[src/rtl/demux_1x8_nbit_stream.sv]
// Purpose: route one N-bit stream word to one of eight registered output channels (explicit index or round-robin).
// Latency: 1 cycle from accept to the word being visible on f<dest>.
// Backpressure: in_ready drops only when the selected channel is full and its consumer is not taking the word.
//
// Ports:
//   clk, rst_n          clock, asynchronous active-low reset
//   w, in_valid         incoming word and its valid
//   in_ready            combinational: selected channel is empty or draining this cycle
//   s, auto_mode        explicit channel index, or 1 = use round-robin pointer
//   f0..f7, f_valid     per-channel held word and valid bit
//   f_ready             per-channel consumer accept
//   ptr, cnt, busy      round-robin pointer, accepted-word count (mod 256), any channel occupied
module demux_1x8_nbit_stream #(
    parameter int N = 3
) (
    input  logic         clk,
    input  logic         rst_n,
    input  logic [N-1:0] w,
    input  logic [2:0]   s,
    input  logic         auto_mode,
    input  logic         in_valid,
    output logic         in_ready,
    output logic [N-1:0] f0,
    output logic [N-1:0] f1,
    output logic [N-1:0] f2,
    output logic [N-1:0] f3,
    output logic [N-1:0] f4,
    output logic [N-1:0] f5,
    output logic [N-1:0] f6,
    output logic [N-1:0] f7,
    output logic [7:0]   f_valid,
    input  logic [7:0]   f_ready,
    output logic [2:0]   ptr,
    output logic [7:0]   cnt,
    output logic         busy
);

    logic [N-1:0] f_q [8];
    logic [2:0]   dest;
    logic         accept;
    logic [7:0]   load;
    logic [7:0]   consume;

    always_comb begin
        dest     = auto_mode ? ptr : s;
        // A full channel can still take a new word if its consumer drains it in the same cycle.
        in_ready = !f_valid[dest] || f_ready[dest];
        accept   = in_valid && in_ready;
        load     = accept ? (8'b1 << dest) : 8'h00;
        consume  = f_valid & f_ready;
    end

    always_ff @(posedge clk or negedge rst_n) begin
        if (!rst_n) begin
            for (int k = 0; k < 8; k++) begin
                f_q[k] <= '0;
            end
            f_valid <= 8'h00;
            ptr     <= 3'd0;
            cnt     <= 8'd0;
        end else begin
            for (int k = 0; k < 8; k++) begin
                if (load[k]) begin
                    f_q[k] <= w;
                end
            end
            // Load wins over consume so a simultaneous drain+refill keeps the channel valid.
            f_valid <= load | (f_valid & ~consume);
            if (accept) begin
                cnt <= cnt + 8'd1;
                if (auto_mode) begin
                    ptr <= ptr + 3'd1;
                end
            end
        end
    end

    assign f0   = f_q[0];
    assign f1   = f_q[1];
    assign f2   = f_q[2];
    assign f3   = f_q[3];
    assign f4   = f_q[4];
    assign f5   = f_q[5];
    assign f6   = f_q[6];
    assign f7   = f_q[7];
    assign busy = |f_valid;

endmodule

[config.mk]
export PLATFORM = asap7
export DESIGN_NAME = demux_1x8_nbit_stream
export DESIGN_NICKNAME = d
export VERILOG_FILES = /design/src/rtl/demux_1x8_nbit_stream.sv
export SDC_FILE = /design/constraint.sdc
export NUM_CORES = 1
export LEC_CHECK = 0
export ABC_AREA = 1
export BUFFER_PORTS_ARGS = -buffer_cell BUFx2_ASAP7_75t_R
export CAP_MARGIN = 20
export CORE_MARGIN = 0.5
export CORE_UTILIZATION = 57
export CORNER = TC
export CTS_CLUSTER_SIZE = 30
export DETAILED_ROUTE_END_ITERATION = 10
export HOLD_SLACK_MARGIN = 2.0
export PLACE_DENSITY = 0.82
export SYNTH_ARGS = -nofsm -noshare
export SYNTH_HDL_FRONTEND = slang
export SYNTH_SLANG_ARGS = --single-unit
[constraint.sdc]
# times in ps, capacitances in fF
create_clock -name clk -period 370 [get_ports clk]
set_input_delay 55.5 -clock clk [delete_from_list [all_inputs] [get_ports clk]]
set_output_delay 55.5 -clock clk [all_outputs]
set_load 5 [all_outputs]
Word-level counts from Yosys, hierarchy flattened
Index checks and enable logic that the tools add are counted.

operators by class
  add/subtract/negate cells = 2
  $lt $le $gt $ge = 1
  shifts and indexed selects = 1
  muxes and demuxes = 6
  bitwise operators = 4
  reductions and logical operators = 5

operator list
  cell                 count
  $and 8x8->8          2
  $add 8x1->8 const B  1
  $mux 8               1
  $not 8->8            1
  $or 8x8->8           1
  $reduce_or 8->1      1
  $shl 1x3->8 const A  1
  $bmux 1 s3           2
  $lt 3x4->1 const B   1
  $add 3x1->3 const B  1
  $mux 3               1
  $mux 1               2
  $reduce_and 2->1     1
  $logic_and 1x1->1    1
  $logic_not 1->1      1
  $logic_or 1x1->1     1

word-level totals
  register bits = 43
  word-level logic and storage cells = 30

Depth between registers and ports, before layout
Gate-level depths: netlist of run 1.

  depth in word-level cells = 8
  depth in mapped cells = 13
  gate-level depth less buffers = 10

Worst setup path after synthesis of run 1
OpenSTA, ideal clock, no wires.

  path kind = reg2reg
  from = register ptr[0]
  to = register f_q (netlist bit f6[0])
  setup time = 23.0 ps
  data arrival time = 329.7 ps
  setup slack = 17.3 ps
  stages on the path, launching flop included = 13
  path buffers = 2
  clock period less this slack = 352.7 ps
  cells stage by stage = DFFASRHQNx1 -> INVx3 -> NAND2x2 -> BUFx12f -> AOI21x1 -> INVx1 -> AOI21x1 -> OAI21x1 -> NAND2x1 -> OAI21x1 -> BUFx6f -> OAI21x1 -> NAND2x2

between the ends
  cells in the longest elaborated chain, start to end = 7

ends and longest elaborated chain
  item                            line  RTL
  start: declaration              33    output logic [2:0] ptr,
  start signal: assignment        72    ptr <= ptr + 3'd1;
  $mux 3 (*)                      45    dest = auto_mode ? ptr : s;
  $bmux 1 s3                      47    in_ready = !f_valid[dest] || f_ready[dest];
  $mux 1 (implied by the code)    47
  $logic_not 1->1                 47
  $logic_or 1x1->1                47
  $logic_and 1x1->1               48    accept = in_valid && in_ready;
  $mux 8 (*)                      49    load = accept ? (8'b1 << dest) : 8'h00;
  end signal: indexed assignment  64    f_q[k] <= w;
  end: declaration                38    logic [N-1:0] f_q [8];

Every way passes the cells marked *; elsewhere a longest branch is shown, timed or not. The select of a mux whose other input is x is not followed.
A chain may end at the register's enable or synchronous reset.

Worst setup path after layout of run 1
  from = register ptr[0]
  to = output port in_ready

between the ends
  cells in the longest elaborated chain, start to end = 5

ends and longest elaborated chain
  item                          line  RTL
  $mux 3 (*)                    45
  $bmux 1 s3                    47
  $mux 1 (implied by the code)  47
  $logic_not 1->1               47
  $logic_or 1x1->1 (*)          47
  end: declaration              22    output logic in_ready,

Marks and branches as above.

==> results of run 1 <==
-- synth_stat cells --
cell	instances
AND2x2_ASAP7_75t_R	6
AND3x1_ASAP7_75t_R	9
AO21x1_ASAP7_75t_R	1
AOI21x1_ASAP7_75t_R	22
BUFx12f_ASAP7_75t_R	3
BUFx2_ASAP7_75t_R	7
BUFx4f_ASAP7_75t_R	1
BUFx6f_ASAP7_75t_R	4
DFFASRHQNx1_ASAP7_75t_R	43
INVx1_ASAP7_75t_R	61
INVx2_ASAP7_75t_R	3
INVx3_ASAP7_75t_R	3
INVx8_ASAP7_75t_R	1
NAND2x1_ASAP7_75t_R	13
NAND2x2_ASAP7_75t_R	24
NAND3x1_ASAP7_75t_R	32
NOR2x1_ASAP7_75t_R	17
NOR2x2_ASAP7_75t_R	3
NOR3x1_ASAP7_75t_R	2
OAI21x1_ASAP7_75t_R	41
OAI22x1_ASAP7_75t_R	8
OR4x1_ASAP7_75t_R	1
OR5x1_ASAP7_75t_R	1
TIEHIx1_ASAP7_75t_R	1
XOR2x2_ASAP7_75t_R	5
-- stage by stage --
stage / hold WS, ps / std cells / TNS [ps] / utilization / total power, W
5_1_grt: 3.575 / 493 / -3.515 / 0.7120 / 0.0008801
4_1_cts: 2.794 / 484 / 0 / 0.7004 / 0.0008432
3_3_place_gp: 56.11 / 473 / 0 / 0.6834 / 0.0007407
3_5_place_dp: 56.86 / 473 / 0 / 0.6834 / 0.0007494
2_1_floorplan: 34.34 / 354 / 0 / - / 0.0006519
6_report: 6.841 / 493 / 0 / 0.7120 / 0.0008488
-- per-layer routing --
layer | share of wire | up-vias | GRT usage
M7 | 0 | - | 0
M6 | 0 | 0 | 0
M5 | 0.028 | 0 | 0.02514
M4 | 0.086 | 36 | 0.02795
M3 | 0.52 | 171 | 0.2126
M2 | 0.37 | 1610 | 0.2508
M1 | - | 1168 | -
-- what timing repair did --
action / in CTS / in global routing
pin swaps: 0 / 5
endpoints found under the setup margin: 1 / 1
setup buffers: 1 / 7
hold buffers: 2 / 2
hold endpoints to repair: 2 / 2
resized for setup: 3 / 3
-- power groups by stage --
stage	clock, W	sequential [W]	combinational [W]
2_1_floorplan	0	0.000239	0.000413
4_1_cts	0.0000944	0.000237	0.000512
5_1_grt	0.0000990	0.000240	0.000541
6_report	0.0000933	0.000236	0.000519
3_3_place_gp	0	0.000241	0.000499
3_5_place_dp	0	0.000243	0.000506
-- final cells by class --
| class | count | area (um^2) |
|---|---|---|
| Sequential cell | 43 | 16.30 |
| Fill cell | 418 | 21.77 |
| Tap cell | 64 | 1.866 |
| Timing Repair Buffer | 82 | 6.576 |
| Clock buffer | 8 | 0.9769 |
| Tie cell | 43 | 1.881 |
| Inverter | 68 | 3.208 |
| Multi-Input combinational cell | 185 | 23.01 |
-- worst max-delay path, delay by kind of cell, from the launching register on --
family / cells / cell delay, ps
AND/OR/NAND/NOR: 4 / 70
AO/OA/AOI/OAI: 2 / 32
flip-flops: 1 / 77
buffers and inverters: 3 / 71
-- worst max path at each step --
stage / endpoint / slack, ps / start / cells after the start
6_report: in_ready / 6 / ptr[0] / 9
5_1_grt: in_ready / -4 / ptr[0] / 9
4_1_cts: in_ready / 3 / ptr[0] / 9
3_5_place_dp: cnt[5] / 4 / auto_mode / 12
3_3_place_gp: cnt[2] / 10 / auto_mode / 12
2_1_floorplan: f6[0] / 17 / ptr[0] / 12
-- logic make-up (layout without fill, tap and decap cells) --
group,Yosys count,after routing,synth area share
xor gates and xnor gates,5,5,0.01802
AOI/OAI and AO/OA,72,72,0.1933
and+or+nand+nor,108,108,0.3044
buffers and inverters,83,158,0.1170
other,1,43,0.0009830
DFF,43,43,0.3663
==> flow_results.xml, run 1 <==
<?xml version="1.0" encoding="UTF-8"?>
<metrics>
  <group name="drt">
    <metric name="detail-route-antenna-nets" unit="">0</metric>
    <metric name="drcViolationCount" unit="">0</metric>
    <metric name="route.vias.total" unit="">2985</metric>
    <metric name="drt_wl_total" unit="um">793</metric>
    <metric name="first_pass_iters" unit="">3</metric>
    <metric name="m2Wirelength" unit="um">290</metric>
    <metric name="drt_iter0_drc" unit="">70</metric>
    <metric name="viasPerCell" unit="">6.055</metric>
    <metric name="wl_m3" unit="um">412</metric>
    <metric name="routed-wl-m4" unit="um">68</metric>
    <metric name="avgRoutedWirePerCell" unit="um">1.609</metric>
  </group>
  <group name="floorplan">
    <metric name="core.rowCount" unit="">32</metric>
    <metric name="num_io_pins" unit="">63</metric>
    <metric name="die_w" unit="um">9.835</metric>
    <metric name="initial_utilization" unit="">0.5887</metric>
    <metric name="overall_die_height" unit="um">9.835</metric>
    <metric name="coreArea" unit="um^2">75.58</metric>
    <metric name="area_of_the_die" unit="um^2">96.73</metric>
  </group>
  <group name="finish">
    <metric name="syn2layout_area_growth" unit="%">20.94</metric>
    <metric name="fin_area" unit="um^2">53.81</metric>
    <metric name="most-common-layout-cells" unit="">BUFx2_ASAP7_75t_R, INVx1_ASAP7_75t_R, DFFASRHQNx1_ASAP7_75t_R, TIEHIx1_ASAP7_75t_R, OAI21x1_ASAP7_75t_R</metric>
    <metric name="layout_commonest_cell" unit="">BUFx2_ASAP7_75t_R</metric>
    <metric name="fin_nets" unit="">446</metric>
    <metric name="drive_above_1_share" unit="">0.3170</metric>
    <metric name="largest_registers_in_the_final_layout" unit="">cnt: 8 flops, f_valid: 8 flops</metric>
    <metric name="antenna-diode-count" unit="">0</metric>
  </group>
  <group name="global_route">
    <metric name="globalRouteOverflowTotal" unit="">0</metric>
    <metric name="grt_pass1_wl" unit="um">1324</metric>
    <metric name="grt_start_max_net_pins" unit="">44</metric>
    <metric name="first_global_vias" unit="">2832</metric>
    <metric name="track_usage" unit="">0.1056</metric>
  </group>
  <group name="synth">
    <metric name="synth_top_area_cell" unit="">DFFASRHQNx1_ASAP7_75t_R</metric>
    <metric name="top_cells_by_area_in_the_synthesized_netlist" unit="">DFFASRHQNx1_ASAP7_75t_R, NAND3x1_ASAP7_75t_R, OAI21x1_ASAP7_75t_R</metric>
    <metric name="yosysSeqAreaShare" unit="">0.3663</metric>
    <metric name="post_synth_instance_area" unit="um^2">44.50</metric>
    <metric name="synth_top_area_frac" unit="">0.3663</metric>
    <metric name="synth-seq-cells" unit="">43</metric>
    <metric name="syn-instance-count" unit="">312</metric>
    <metric name="syn-mean-instance-area" unit="um^2">0.1426</metric>
    <metric name="synth.yosys.warnings" unit="">1</metric>
    <metric name="synthDistinctLibCells" unit="">25</metric>
  </group>
  <group name="worst_setup_path">
    <metric name="critPathArrivalTime" unit="ps">309</metric>
    <metric name="worst-endpoint-required" unit="ps">315</metric>
    <metric name="setup.worst_path.end_class" unit="">output pin</metric>
    <metric name="timing.critical_path.slowest_cell_delay" unit="ps">77</metric>
    <metric name="crit_path_cell_trace" unit="">INVx3 -&gt; NAND2x2 -&gt; BUFx6f -&gt; NAND3x1 -&gt; AOI21x1 -&gt; OAI21x1 -&gt; NAND2x1 -&gt; NAND2x1 -&gt; BUFx3</metric>
    <metric name="critical_path_fanouts_max" unit="">5</metric>
    <metric name="critPathLaunchType" unit="">register</metric>
    <metric name="regToRegEndpoint" unit="">f5[2]</metric>
    <metric name="critical_path_class" unit="">reg2out</metric>
    <metric name="cp_common_cell" unit="">NAND2x1_ASAP7_75t_R</metric>
    <metric name="worst_r2r_path_depth" unit="">12</metric>
    <metric name="r2r_setup_slack" unit="ps">29</metric>
    <metric name="critical_path.reg2reg.startpoint" unit="">ptr[0]</metric>
    <metric name="critical-path-slowest-cell" unit="">DFFASRHQNx1_ASAP7_75t_R</metric>
  </group>
  <group name="power">
    <metric name="p_switching" unit="W">0.0004132</metric>
    <metric name="switching_share" unit="">0.4868</metric>
    <metric name="irDropWorstVdd" unit="uV">3833</metric>
    <metric name="power_frac_comb" unit="">0.612</metric>
    <metric name="pwr_density_cell" unit="nW/um^2">15770</metric>
    <metric name="clock_power_share" unit="">0.110</metric>
    <metric name="intPower" unit="W">0.0004355</metric>
    <metric name="pwr-share-seq" unit="">0.278</metric>
    <metric name="leakage" unit="nW">34.75</metric>
  </group>
  <group name="hold_path">
    <metric name="timing.hold.worst_endpoint" unit="">f_valid[2]</metric>
    <metric name="hold_path.startpoint" unit="">f_ready[2]</metric>
    <metric name="hold_path_class" unit="">in2reg</metric>
    <metric name="worst_hold_path.num_cells" unit="">2</metric>
  </group>
  <group name="timing">
    <metric name="fin_crit" unit="ps">364.4</metric>
    <metric name="timing.slew.headroom" unit="">0.3324</metric>
    <metric name="post-route-period-util" unit="">0.9848</metric>
    <metric name="unrepaired_setup_endpoints_after_global_routing" unit="">true</metric>
    <metric name="timing_worst_slew_pin_value" unit="ps">213.6</metric>
    <metric name="setup_violations" unit="">0</metric>
    <metric name="finalMaxSlewViolations" unit="">0</metric>
    <metric name="worst_slack_setup_final" unit="ps">5.629</metric>
    <metric name="final_hold_viol_count" unit="">0</metric>
    <metric name="timing.fmax" unit="GHz">2.744</metric>
    <metric name="worst_clock_skew" unit="ps">6.102</metric>
  </group>
  <group name="cts">
    <metric name="cts-buffers-inserted" unit="">5</metric>
    <metric name="clk_root_buffer_cell" unit="">BUFx2_ASAP7_75t_R</metric>
    <metric name="clk_latency" unit="ps">56</metric>
    <metric name="cts.sink_count" unit="">43</metric>
    <metric name="clk_pin_slew_worst_paths" unit="ps">40</metric>
    <metric name="tritoncts" unit="">done</metric>
    <metric name="ctsLongestPathBuffers" unit="">2</metric>
    <metric name="cts_max_level" unit="">2</metric>
  </group>
  <group name="run_status">
    <metric name="run_status" unit="">finished, final reports clean</metric>
  </group>
  <group name="place">
    <metric name="portBuffers" unit="">62</metric>
    <metric name="placement.cell_area" unit="um^2">51.66</metric>
    <metric name="hpwlAfterDp" unit="um">618.7</metric>
    <metric name="detailedPlace.worstSlack" unit="ps">4.311</metric>
    <metric name="gp_routability_congestion" unit="">0.5384</metric>
  </group>
  <group name="job">
    <metric name="timing.max_cap.violations" unit="">0</metric>
  </group>
</metrics>
Note: power is estimated with default switching activity, not from simulation.
==> inputs of run 2 (changes only) <==
- ABC_AREA: 1 -> unset
- CORE_UTILIZATION: 57 -> 55
==> run 2 against run 1 <==
Effect of this change: first-iteration DRC count shrank 59%; core utilization increased by 0.43 points; synthesized cell count decreased by 24%; area after synthesis decreased by 23%; non-clock buffer count unchanged; clock skew grew 1.1 ps; sequential cell count is the same; die area shrank 18%; count of clock-buffer cells in the layout down 1; routed wire length shrank 15%; setup slack got worse by 2.3 ps; critical path type unchanged.
==> flow_results.xml, run 2 <==
<?xml version="1.0" encoding="UTF-8"?>
<metrics>
  <group name="synth">
    <metric name="yosysSeqAreaShare" unit="">0.4739</metric>
    <metric name="synth.yosys.warnings" unit="">1</metric>
    <metric name="syn-instance-count" unit="">237</metric>
    <metric name="yosys_most_used_dff" unit="">DFFASRHQNx1_ASAP7_75t_R</metric>
    <metric name="synth_top_area_frac" unit="">0.4739</metric>
    <metric name="post_synth_instance_area" unit="um^2">34.39</metric>
    <metric name="post-synth-top-count-cell" unit="">INVx1_ASAP7_75t_R</metric>
    <metric name="proportion_of_register_bits_with_asynchronous_set_or_reset_after_synthesis" unit="">1.000</metric>
    <metric name="synth_top_area_cell" unit="">DFFASRHQNx1_ASAP7_75t_R</metric>
    <metric name="top_cells_by_area_in_the_synthesized_netlist" unit="">DFFASRHQNx1_ASAP7_75t_R, AND3x1_ASAP7_75t_R, AO21x2_ASAP7_75t_R</metric>
    <metric name="syn-mean-instance-area" unit="um^2">0.1451</metric>
    <metric name="synth-seq-cells" unit="">43</metric>
    <metric name="synthTopCellsByCount" unit="">INVx1_ASAP7_75t_R, DFFASRHQNx1_ASAP7_75t_R, AND3x1_ASAP7_75t_R, AO21x2_ASAP7_75t_R</metric>
    <metric name="synthDistinctLibCells" unit="">30</metric>
  </group>
  <group name="drt">
    <metric name="viasPerCell" unit="">6.277</metric>
    <metric name="drt_iter0_drc" unit="">29</metric>
    <metric name="detail-route-antenna-nets" unit="">0</metric>
    <metric name="drt_wl_total" unit="um">671</metric>
    <metric name="avgRoutedWirePerCell" unit="um">1.601</metric>
    <metric name="drcViolationCount" unit="">0</metric>
    <metric name="route.vias.total" unit="">2630</metric>
    <metric name="first_pass_iters" unit="">3</metric>
  </group>
  <group name="floorplan">
    <metric name="num_io_pins" unit="">63</metric>
    <metric name="coreArea" unit="um^2">61.31</metric>
    <metric name="initial_utilization" unit="">0.5610</metric>
    <metric name="area_of_the_die" unit="um^2">79.33</metric>
    <metric name="die_w" unit="um">8.907</metric>
    <metric name="overall_die_height" unit="um">8.907</metric>
    <metric name="core.rowCount" unit="">29</metric>
  </group>
  <group name="place">
    <metric name="placement.cell_area" unit="um^2">42.35</metric>
    <metric name="hpwlAfterDp" unit="um">516.1</metric>
    <metric name="portBuffers" unit="">62</metric>
    <metric name="gp_routability_congestion" unit="">0.5159</metric>
  </group>
  <group name="cts">
    <metric name="clk_root_buffer_cell" unit="">BUFx2_ASAP7_75t_R</metric>
    <metric name="cts-buffers-inserted" unit="">5</metric>
    <metric name="clk_latency" unit="ps">56</metric>
    <metric name="cts_max_level" unit="">2</metric>
    <metric name="tritoncts" unit="">done</metric>
    <metric name="clk_pin_slew_worst_paths" unit="ps">40</metric>
    <metric name="cts.sink_count" unit="">43</metric>
    <metric name="ctsLongestPathBuffers" unit="">2</metric>
  </group>
  <group name="global_route">
    <metric name="globalRouteOverflowTotal" unit="">0</metric>
    <metric name="first_global_vias" unit="">2424</metric>
    <metric name="track_usage" unit="">0.1102</metric>
    <metric name="grt_start_max_net_pins" unit="">44</metric>
    <metric name="grt_pass1_wl" unit="um">1093</metric>
  </group>
  <group name="worst_setup_path">
    <metric name="crit_path_cell_trace" unit="">BUFx3 -&gt; AND4x1 -&gt; OR4x1 -&gt; OR4x1 -&gt; AO21x2 -&gt; AND2x4 -&gt; BUFx6f</metric>
    <metric name="critPathLaunchType" unit="">register</metric>
    <metric name="worst-endpoint-required" unit="ps">315</metric>
    <metric name="cp_common_cell" unit="">OR4x1_ASAP7_75t_R</metric>
    <metric name="setup.worst_path.end_class" unit="">output pin</metric>
    <metric name="critical_path_class" unit="">reg2out</metric>
    <metric name="critPathArrivalTime" unit="ps">311</metric>
    <metric name="r2r_setup_slack" unit="ps">13</metric>
    <metric name="critical_path_fanouts_max" unit="">4</metric>
    <metric name="timing.critical_path.slowest_cell_delay" unit="ps">71</metric>
    <metric name="critical-path-slowest-cell" unit="">DFFASRHQNx1_ASAP7_75t_R</metric>
  </group>
  <group name="timing">
    <metric name="finalMaxSlewViolations" unit="">0</metric>
    <metric name="fin_crit" unit="ps">366.7</metric>
    <metric name="worst_clock_skew" unit="ps">7.205</metric>
    <metric name="worst_hold_margin" unit="ps">5.262</metric>
    <metric name="final_hold_viol_count" unit="">0</metric>
    <metric name="unrepaired_setup_endpoints_after_global_routing" unit="">true</metric>
    <metric name="post-route-period-util" unit="">0.9910</metric>
    <metric name="timing.fmax" unit="GHz">2.727</metric>
    <metric name="timing_worst_slew_pin_value" unit="ps">190.0</metric>
    <metric name="setup_violations" unit="">0</metric>
    <metric name="timing.slew.headroom" unit="">0.4064</metric>
  </group>
  <group name="finish">
    <metric name="fin_nets" unit="">378</metric>
    <metric name="syn2layout_area_growth" unit="%">27.68</metric>
    <metric name="antenna-diode-count" unit="">0</metric>
    <metric name="drive_above_1_share" unit="">0.4017</metric>
    <metric name="area_of_all_sequential_standard_cells" unit="um^2">16.30</metric>
    <metric name="multi_input_area" unit="um^2">14.65</metric>
    <metric name="most-common-layout-cells" unit="">BUFx2_ASAP7_75t_R, INVx1_ASAP7_75t_R, DFFASRHQNx1_ASAP7_75t_R, TIEHIx1_ASAP7_75t_R, AND3x1_ASAP7_75t_R</metric>
    <metric name="final.fill_count" unit="">331</metric>
    <metric name="largest_registers_in_the_final_layout" unit="">cnt: 8 flops, f_valid: 8 flops</metric>
    <metric name="fin_area" unit="um^2">43.92</metric>
    <metric name="layout_commonest_cell" unit="">BUFx2_ASAP7_75t_R</metric>
  </group>
  <group name="power">
    <metric name="design_power_total" unit="W">0.0007732</metric>
    <metric name="irDropWorstVdd" unit="uV">3203</metric>
    <metric name="pwr_density_cell" unit="nW/um^2">17610</metric>
    <metric name="leakage" unit="nW">30.53</metric>
  </group>
  <group name="run_status">
    <metric name="run_status" unit="">finished, final reports clean</metric>
  </group>
  <group name="hold_path">
    <metric name="hold_path_class" unit="">in2reg</metric>
  </group>
  <group name="job">
    <metric name="timing.max_cap.violations" unit="">0</metric>
  </group>
</metrics>
[run 2: critical path, delay by kind of cell (launching register included)]
family / cells / cell delay (ps)
and+or+nand+nor: 4 / 110
AOI/OAI and AO/OA: 1 / 29
buffers and inverters: 2 / 46
DFF: 1 / 71
[run 2: cell families after synthesis]
logic type,count (synthesis),share of synthesized area
buffers and inverters,55,0.1005
other,1,0.001272
AND/OR/NAND/NOR,78,0.2196
AO/OA/AOI/OAI,52,0.1649
XOR/XNOR,8,0.03985
flip-flops,43,0.4739
[run 2: routing by layer]
metal	vias up	wire length, um	global-route usage
M5	0	25	0.03675
M4	41	70	0.02421
M7	-	0	0
M3	185	345	0.2197
M6	0	0	0
M2	1426	230	0.2615
M1	978	-	-
[run 2: worst paths after layout]
check	from	endpoint	cells after the start
max	ptr[0]	in_ready	7
min	f_ready[2]	f_valid[2]	2
max reg2reg	ptr[0]	cnt[4]	10
min reg2reg	cnt[6]	cnt[6]	1
max in group asynchronous	rst_n	f_valid[7]	1
min in group asynchronous	rst_n	cnt[3]	1
[run 2: power breakdown]
part	total [W]	leakage, nW	switching [W]	internal (W)
registers	0.000248	7.30	0.0000336	0.000215
logic	0.000452	22.4	0.000265	0.000187
clock network	0.0000730	0.819	0.0000440	0.0000290
total	0.000773	30.5	0.000342	0.000431
[run 2: cell type report]
cell class                      instances  share of cell area
Sequential cell                        43              0.3712
Timing Repair Buffer                   82              0.1484
Multi-Input combinational cell        138              0.3337
Inverter                               47             0.04880
Tap cell                               58             0.03851
Clock buffer                            7             0.01461
Clock inverter                          1            0.001992
Tie cell                               43             0.04283
[run 2: timing repair]
| item | 4_1_cts | 5_1_grt |
|---|---|---|
| gates resized for setup | 3 | 1 |
| hold buffers | 0 | 4 |
| setup buffers | 4 | 0 |
| pin swaps | 1 | 0 |
| endpoints found under the setup margin | 1 | 1 |
| endpoints found under the hold margin | 0 | 4 |
[run 2: per-stage QoR]
step	utilization	TNS [ps]	setup slack (ps)	cells
global route	0.7163	-10.34	-9.439	419
global placement	0.6908	0	15.27	403
finish	0.7163	0	3.325	419
CTS	0.7106	0	0.7972	415
floorplan	-	0	5.926	279
detailed placement	0.6908	0	10.28	403
